--- config.mk ---
export PLATFORM = ihp-sg13g2
export DESIGN_NAME = seq_mult_core
export DESIGN_NICKNAME = d
export VERILOG_FILES = /design/src/rtl/seq_mult_core.sv
export SDC_FILE = /design/constraint.sdc
export NUM_CORES = 1
export LEC_CHECK = 0
export BUFFER_PORTS_ARGS = -buffer_cell sg13g2_buf_2
export CORE_MARGIN = 18
export CORE_UTILIZATION = 40
export DETAILED_ROUTE_END_ITERATION = 8
export SLEW_MARGIN = 40
export SYNTH_ARGS = -nofsm -noshare
export SYNTH_HDL_FRONTEND = slang
export SYNTH_SLANG_ARGS = --single-unit
--- constraint.sdc ---
create_clock -name clk -period 2.41 [get_ports clk]
set_input_delay 0.241 -clock clk [delete_from_list [all_inputs] [get_ports clk]]
set_output_delay 0.241 -clock clk [all_outputs]
set_load 0.05 [all_outputs]
--- src/rtl/seq_mult_core.sv ---
// Iterative unsigned shift-and-add multiplier with an input FIFO; one product
// per DATA_WIDTH+1 cycles, sticky overflow when a pair arrives at a full FIFO.
module seq_mult_core #(
  parameter int DATA_WIDTH   = 8,
  parameter int RESULT_WIDTH = 16,
  parameter int FIFO_DEPTH   = 4
) (
  input  logic                          clk,
  input  logic                          rst_n,
  input  logic                          valid_in,
  input  logic [DATA_WIDTH-1:0]         a,
  input  logic [DATA_WIDTH-1:0]         b,
  output logic                          valid_out,
  output logic [RESULT_WIDTH-1:0]       out,
  output logic                          busy,
  output logic [$clog2(FIFO_DEPTH):0]   fifo_level,
  output logic                          overflow
);

  localparam int AW = $clog2(FIFO_DEPTH);
  localparam int LW = AW + 1;
  localparam int CW = (DATA_WIDTH > 1) ? $clog2(DATA_WIDTH) : 1;

  if (RESULT_WIDTH != 2 * DATA_WIDTH) begin : g_bad_result_width
    $error("seq_mult_core: RESULT_WIDTH must equal 2*DATA_WIDTH");
  end
  if (FIFO_DEPTH < 2 || (FIFO_DEPTH & (FIFO_DEPTH - 1)) != 0) begin : g_bad_fifo_depth
    $error("seq_mult_core: FIFO_DEPTH must be a power of two >= 2");
  end

  typedef enum logic {IDLE, CALC} state_t;

  state_t                  state_q, state_d;
  logic [DATA_WIDTH-1:0]   mem_a [FIFO_DEPTH];
  logic [DATA_WIDTH-1:0]   mem_b [FIFO_DEPTH];
  logic [AW-1:0]           wr_ptr_q, wr_ptr_d;
  logic [AW-1:0]           rd_ptr_q, rd_ptr_d;
  logic [LW-1:0]           level_q, level_d;
  logic [RESULT_WIDTH-1:0] mcand_q, mcand_d;
  logic [DATA_WIDTH-1:0]   mplier_q, mplier_d;
  logic [RESULT_WIDTH-1:0] acc_q, acc_d;
  logic [CW-1:0]           cnt_q, cnt_d;
  logic [RESULT_WIDTH-1:0] out_q, out_d;
  logic                    valid_q, valid_d;
  logic                    ovf_q, ovf_d;
  logic                    push, pop;
  logic [RESULT_WIDTH-1:0] acc_sum;

  always_comb begin
    // Full is judged on the registered level, so a pop on the same edge
    // never frees room for a concurrent push.
    push    = valid_in && (level_q != LW'(FIFO_DEPTH));
    pop     = (state_q == IDLE) && (level_q != '0);
    acc_sum = mplier_q[0] ? acc_q + mcand_q : acc_q;

    state_d  = state_q;
    mcand_d  = mcand_q;
    mplier_d = mplier_q;
    acc_d    = acc_q;
    cnt_d    = cnt_q;
    out_d    = out_q;
    valid_d  = 1'b0;
    ovf_d    = ovf_q | (valid_in & ~push);
    wr_ptr_d = push ? wr_ptr_q + AW'(1) : wr_ptr_q;
    rd_ptr_d = pop  ? rd_ptr_q + AW'(1) : rd_ptr_q;

    case ({push, pop})
      2'b10:   level_d = level_q + LW'(1);
      2'b01:   level_d = level_q - LW'(1);
      default: level_d = level_q;
    endcase

    case (state_q)
      IDLE: begin
        if (pop) begin
          mcand_d  = RESULT_WIDTH'(mem_a[rd_ptr_q]);
          mplier_d = mem_b[rd_ptr_q];
          acc_d    = '0;
          cnt_d    = '0;
          state_d  = CALC;
        end
      end
      CALC: begin
        acc_d    = acc_sum;
        mcand_d  = mcand_q << 1;
        mplier_d = mplier_q >> 1;
        cnt_d    = cnt_q + CW'(1);
        if (cnt_q == CW'(DATA_WIDTH - 1)) begin
          out_d   = acc_sum;
          valid_d = 1'b1;
          state_d = IDLE;
        end
      end
      default: state_d = IDLE;
    endcase
  end

  always_ff @(posedge clk) begin
    if (push) begin
      mem_a[wr_ptr_q] <= a;
      mem_b[wr_ptr_q] <= b;
    end
  end

  always_ff @(posedge clk or negedge rst_n) begin
    if (!rst_n) begin
      state_q  <= IDLE;
      wr_ptr_q <= '0;
      rd_ptr_q <= '0;
      level_q  <= '0;
      mcand_q  <= '0;
      mplier_q <= '0;
      acc_q    <= '0;
      cnt_q    <= '0;
      out_q    <= '0;
      valid_q  <= 1'b0;
      ovf_q    <= 1'b0;
    end else begin
      state_q  <= state_d;
      wr_ptr_q <= wr_ptr_d;
      rd_ptr_q <= rd_ptr_d;
      level_q  <= level_d;
      mcand_q  <= mcand_d;
      mplier_q <= mplier_d;
      acc_q    <= acc_d;
      cnt_q    <= cnt_d;
      out_q    <= out_d;
      valid_q  <= valid_d;
      ovf_q    <= ovf_d;
    end
  end

  assign valid_out  = valid_q;
  assign out        = out_q;
  assign busy       = (level_q != '0) || (state_q == CALC);
  assign fifo_level = level_q;
  assign overflow   = ovf_q;

endmodule

Word-level counts from Yosys, hierarchy flattened
Memory sizes are Yosys's and may differ from the RTL's.
Cells that the tools add are included.
Word-level totals
  register bits: 69
  memory bits (writable): 64
  input bits: 19
  output and inout bits: 22
  word-level logic and storage cells: 51
  memories: 2
Operators by class
  $add $sub $neg: 6
  equal/unequal tests: 5
  mux-type cells: 17
  bitwise gates (word level): 4
  reduce and logical (&&, ||, !) cells: 6
Memory list
  mem_a: depth 4, width 8, read ports 1, clocked after Yosys merged registers in 0, write ports 1, RTL line 34  | logic [DATA_WIDTH-1:0] mem_a [FIFO_DEPTH];
  mem_b: depth 4, width 8, read ports 1, clocked after Yosys merged registers in 0, write ports 1, RTL line 35  | logic [DATA_WIDTH-1:0] mem_b [FIFO_DEPTH];
Operators with widths (number)
  $pmux 16 s2: 2
  $mux 16: 3
  $add 16x16->16: 1
  $pmux 8 s2: 1
  $pmux 3 s2: 2
  $mux 8: 1
  $add 3x1->3 const B: 2
  $mux 1: 6
  $add 2x1->2 const B: 2
  $eq 3x3->1 const B: 1
  $mux 3: 1
  $ne 3x3->1 const B: 1
  $reduce_bool 3->1: 1
  $sub 3x1->3 const B: 1
  $eq 2x1->1 const B: 1
  $eq 2x2->1 const B: 1
  $logic_and 1x1->1: 2
  $ne 2x2->1 const B: 1
  $not 1->1: 2
  $pmux 1 s2: 1
  $reduce_and 2->1: 1
  $reduce_bool 2->1: 1
  $and 1x1->1: 1
  $logic_or 1x1->1: 1
  $or 1x1->1: 1

Depth between registers and ports, before layout
  word-level depth: 5
  mapped depth: 13

Worst setup path before layout
Ideal clock, no wire load.
  path type: flip-flop to flip-flop
  start: register mcand_q[1]
  end: register acc_q[15]
  setup time: 0.119 ns
  data arrival time: 1.558 ns
  path slack: 0.733 ns
  stages on the path, launching flop included: 14
  clock period less this slack: 1.677 ns
  cell sequence: dfrbpq_1 -> buf_8 -> a21o_1 -> a221oi_1 -> o21ai_1 -> nand3_1 -> buf_4 -> a221oi_1 -> or4_1 -> buf_4 -> a221oi_1 -> nor4_2 -> or4_1 -> nand3_1
Between the ends
  cells in the longest elaborated chain, start to end: 3
Ends and longest elaborated chain
  start, declared: RTL line 39  | logic [RESULT_WIDTH-1:0] mcand_q, mcand_d;
  start signal, assigned: RTL line 123  | mcand_q <= mcand_d;
  $add 16x16->16: RTL line 54  | acc_sum = mplier_q[0] ? acc_q + mcand_q : acc_q;
  $mux 16: RTL line 54
  $pmux 16 s2: RTL line 73  | case (state_q)
  end signal, assigned: RTL line 113  | acc_q <= '0;
  end signal, assigned: RTL line 125  | acc_q <= acc_d;
  end, declared: RTL line 41  | logic [RESULT_WIDTH-1:0] acc_q, acc_d;
No other way between the ends.
A chain may end at the register's enable or synchronous reset.

Worst setup path in the final report
  start: register mcand_q[0]
  end: register out_q[13] (netlist: out[13])
Between the ends
  cells in the longest elaborated chain, start to end: 2
Ends and longest elaborated chain
  $add 16x16->16: RTL line 54
  $mux 16: RTL line 54
  end signal, assigned: RTL line 127  | out_q <= out_d;
  end, declared: RTL line 43  | logic [RESULT_WIDTH-1:0] out_q, out_d;
No other way between the ends.

==> results.txt <==
The global routing usage summed across all routing layers is 6.24%. The number of unique standard cell types used by synthesis came out at 38. The later pin in the worst-skew pair is clocked with a latency of 0.37 ns.

The cell-internal power is 7600 uW. The number of nets in the layout is 803. The number of buffers inserted for hold repair after clock tree synthesis is 0. The flip-flop and latch count after synthesis came out at 133. The count of mapped cells out of synthesis is 628.

The flop-to-flop setup slack came out at 0.41 ns. The fraction of power consumed by the clock network is 27.3%. The number of cells in the design after placement came out at 733. Together, buffers and inverters on the worst path number 0.

The end point of the critical path is out[13]. The count of buffers added by post-CTS timing repair for setup is 0. Across the run, the number of max-cap violations was 0. By area the synthesized netlist is led by sg13g2_dfrbpq_1 (53%), sg13g2_mux2_1 (10%), sg13g2_mux4_1 (5.0%).

The required time at the worst-slack endpoint is 2.64 ns. The die outline height is 211 microns. The final reports fail on fanout limit.

The area of the placeable core came out at 30500 sq um. Tracing the worst setup path back leads to its startpoint at mcand_q[0]. The average cell area after synthesis is 19.6 sq um. The routed design uses 465 microns of Metal4 wire. The tree is rooted in a sg13g2_buf_8. The count of port buffers added during placement is 40.

Setup violations remaining at the end of the flow were counted as 0. The path class of the tightest hold or removal check is input port to flip-flop. The wire length on Metal2 is 11.0 mm. The TritonCTS clock tree is done. Setup repair after global routing left no endpoint under its margin. Counting every sink on the clock net gives 133. STA classifies the critical path endpoint as a flip-flop.

Summed over all failing endpoints, the final setup total negative slack is 0 ns. After layout, the worst path uses 83.0% of the clock period. The fraction of post-synthesis cell area in the top cell type by area came out at 52.9%. The depth of the most critical reg-to-reg path is 10.

In this run the critical register-to-register path is captured at out[13]. The critical path goes through a21o_1 -> a221oi_1 -> o21ai_1 -> nand3_1 -> a221oi_1 -> or4_1 -> a21o_1 -> nand3_1 -> xor2_1 -> o21ai_1. The DRC violation count after routing came out at 0. The Metal4 usage is 0%. The number of placement rows is 46. Wires add up to 20.3 mm.

The post-cts sizing count came out at 0. The worst-case IR drop observed on VDD is 10100 uV. The first-iteration detailed-routing DRC count came out at 214. Once the floorplan was initialized, standard cells occupied 40.4% of the core. The most used flip-flop cell after synthesis is sg13g2_dfrbpq_1. The clock input transition at the sequential cells of the worst setup and hold paths is 0.02 ns. Cells with a size suffix above 1 make up 12.8% of the layout. Once layout is complete, the utilization of the core stands at 47.6%.

The worst setup path is launched from a flip-flop. Data arrives at the worst endpoint at 2.23 ns. The flow ran to the end, but the final reports show violations. The number of standard cells in the layout, taps in and fillers out is 787.

Detailed placement finished with a half-perimeter wire length of 15.1 mm. The final hold violation count is 0. The number of tap cells inserted came out at 0.

The total standard cell area after synthesis is 12300 sq um. The share of power burned in combinational logic is 25.1%. The I/O pin count is 41. The time the worst path needs with I/O delays and setup is 2.00 ns. The final RePlAce weighted congestion came out at 0.477. The total die area came out at 44700 sq um. Among all stages on the critical path, the largest delay is contributed by sg13g2_a221oi_1.

The H-tree generated during clock tree synthesis spans 5 levels. Measured against its own limit, the worst slew margin works out to 72.9%. The power density over the cells came out at 700 nW/um^2.

The maximum frequency from static timing analysis is 0.500 GHz. The routed via count divided by cell count is 6.17. Sequential cells were found to cover 52.9% of the synthesized design area. The wire length per cell after detailed routing is 25.8 microns. The number of CTS-inserted buffers is 49. The transition time of the tightest slew-check pin came out at 0.679 ns. The routed layout has 4857 vias. The global routing stage identified its most utilized layer as Metal2. The area growth from synthesis to layout is 17.8%.

The worst register-to-register path begins at mcand_q[0]. The most common cell in the netlist is sg13g2_dfrbpq_1. The maximum number of pins on one net before global-route repair came out at 17. The maximum number of buffers from clock root to sink came out at 3. In the detailed route, the total length drawn on Metal3 is 8.84 mm. The static leakage power is 1.10 uW.

The largest clock skew in the final design is 0.00498 ns. The cell taking the most area after synthesis is sg13g2_dfrbpq_1. The number of max-fanout violations in the final report is 1. Ranked by instance count, the synthesized netlist is headed by sg13g2_dfrbpq_1 (133), sg13g2_mux2_1 (71), sg13g2_nand2_1 (67), sg13g2_o21ai_1 (40), sg13g2_buf_1 (34). The worst stage delay on the critical path is 0.27 ns.

The die extent in x came out at 211 microns. The number of optimization iterations in the first detailed-route pass came out at 4. The switching power total came out at 2560 uW. Registers are responsible for 47.7% of the overall power. The Metal3 track demand over resource in global routing came out at 9.85%. The worst-path maximum fanout came out at 6.

Global routing used 15.7% of the available Metal2 tracks. The number of stages on the worst setup path is 10. After global routing the overflow that remains totals 0. The number of slew-limit violations in the final report is 0. The initial antenna violation count is 0. Of the total power, the share spent switching nets is 25.2%. The count of antenna diodes in the layout came out at 0. The warning count from the yosys run came out at 1. The number of global-route vias before repair is 5093.

By startpoint and endpoint, the worst setup path is classified as flip-flop to flip-flop. In this run the remaining antenna-violating nets after routing total 0. The gate family responsible for the most delay along the worst path is compound AO/OA/AOI/OAI gates. The first-pass GRT wire length came out at 32.9 mm.
==> how the worst min path moves through the flow <==
stage / start / endpoint / slack, ns / cells past startpoint
floorplan: mplier_q[6] / mplier_q[6] / 0.26 / 2
global placement: out[6] / out[6] / 0.27 / 2
detailed placement: out[11] / out[11] / 0.27 / 2
CTS: b[4] / mem_b[3][4] / 0.06 / 2
global route: valid_in / overflow / 0.07 / 3
finish: valid_in / overflow / 0.09 / 3
==> sequential cells by signal (all words and copies together) (netlist names) <==
name        cells
mem_b          32
mem_a          32
acc_q          16
wr_ptr_q        2
valid_out       1
fifo_level      3
cnt_q           3
mcand_q        16
out            16
overflow        1
state_q         1
mplier_q        8
rd_ptr_q        2
==> through the flow <==
| stage | instance area, sq um | worst slack [ns] | total power (uW) | hold slack, ns |
|---|---|---|---|---|
| 2_1_floorplan | 12800 | 0.733 | 6860 | 0.261 |
| 3_3_place_gp | 13000 | 0.568 | 7330 | 0.272 |
| 3_5_place_dp | 13000 | 0.477 | 7430 | 0.275 |
| 4_1_cts | 14500 | 0.462 | 10200 | 0.0639 |
| 5_1_grt | 14500 | 0.240 | 10600 | 0.0671 |
| 6_report | 14500 | 0.410 | 10200 | 0.0874 |
==> layout by cell type (no fill, tap or decap), types with 3 or more instances in the layout <==
cell type,instances
sg13g2_buf_2,42
sg13g2_and2_1,12
sg13g2_buf_16,16
sg13g2_nor2_1,28
sg13g2_or2_1,10
sg13g2_nand2_1,67
sg13g2_and3_1,3
sg13g2_xnor2_1,20
sg13g2_nand3_1,20
sg13g2_o21ai_1,40
sg13g2_inv_1,37
sg13g2_nand2b_1,4
sg13g2_a21o_1,5
sg13g2_a221oi_1,10
sg13g2_nand3b_1,4
sg13g2_xor2_1,12
sg13g2_dfrbpq_1,133
sg13g2_mux2_1,71
sg13g2_a21oi_1,26
sg13g2_nor3_1,8
sg13g2_tiehi,64
sg13g2_buf_8,33
sg13g2_buf_1,55
sg13g2_mux4_1,16
sg13g2_a22oi_1,31
==> cell type report <==
type	count	area [sq um]
Fill cell	1724	16000
Sequential cell	133	6520
Multi-Input combinational cell	405	5030
Clock buffer	49	1500
Timing Repair Buffer	97	780
Tie cell	64	464
Inverter	34	189
Clock inverter	5	27.2
==> routing by layer <==
metal	vias up	share of wire, %
Metal3	92	43
Metal5	-	0
Metal2	2189	54
Metal1	2576	-
Metal4	0	2.3
==> power by group through the flow <==
stage / Combinational, uW / Sequential (uW) / Clock (uW)
floorplan: 2030 / 4830 / 0
CTS: 2580 / 4860 / 2800
detailed placement: 2550 / 4880 / 0
finish: 2550 / 4850 / 2770
global route: 2790 / 4940 / 2910
global placement: 2500 / 4830 / 0
==> worst min-delay path: stages <==
cell	delay (ns)
sg13g2_buf_2	0.08
sg13g2_nand3_1	0.05
sg13g2_nand2b_1	0.05
==> cell families after synthesis <==
kind of cell | Yosys count | share of synthesized area, %
AO/OA/AOI/OAI | 114 | 9.52
XOR/XNOR | 32 | 3.77
buffers and inverters | 89 | 6.20
flip-flops | 133 | 52.9
multiplexers | 87 | 15.4
other | 1 | 0.0589
AND/OR/NAND/NOR | 172 | 12.1
Power figures use the tool's default switching activity.
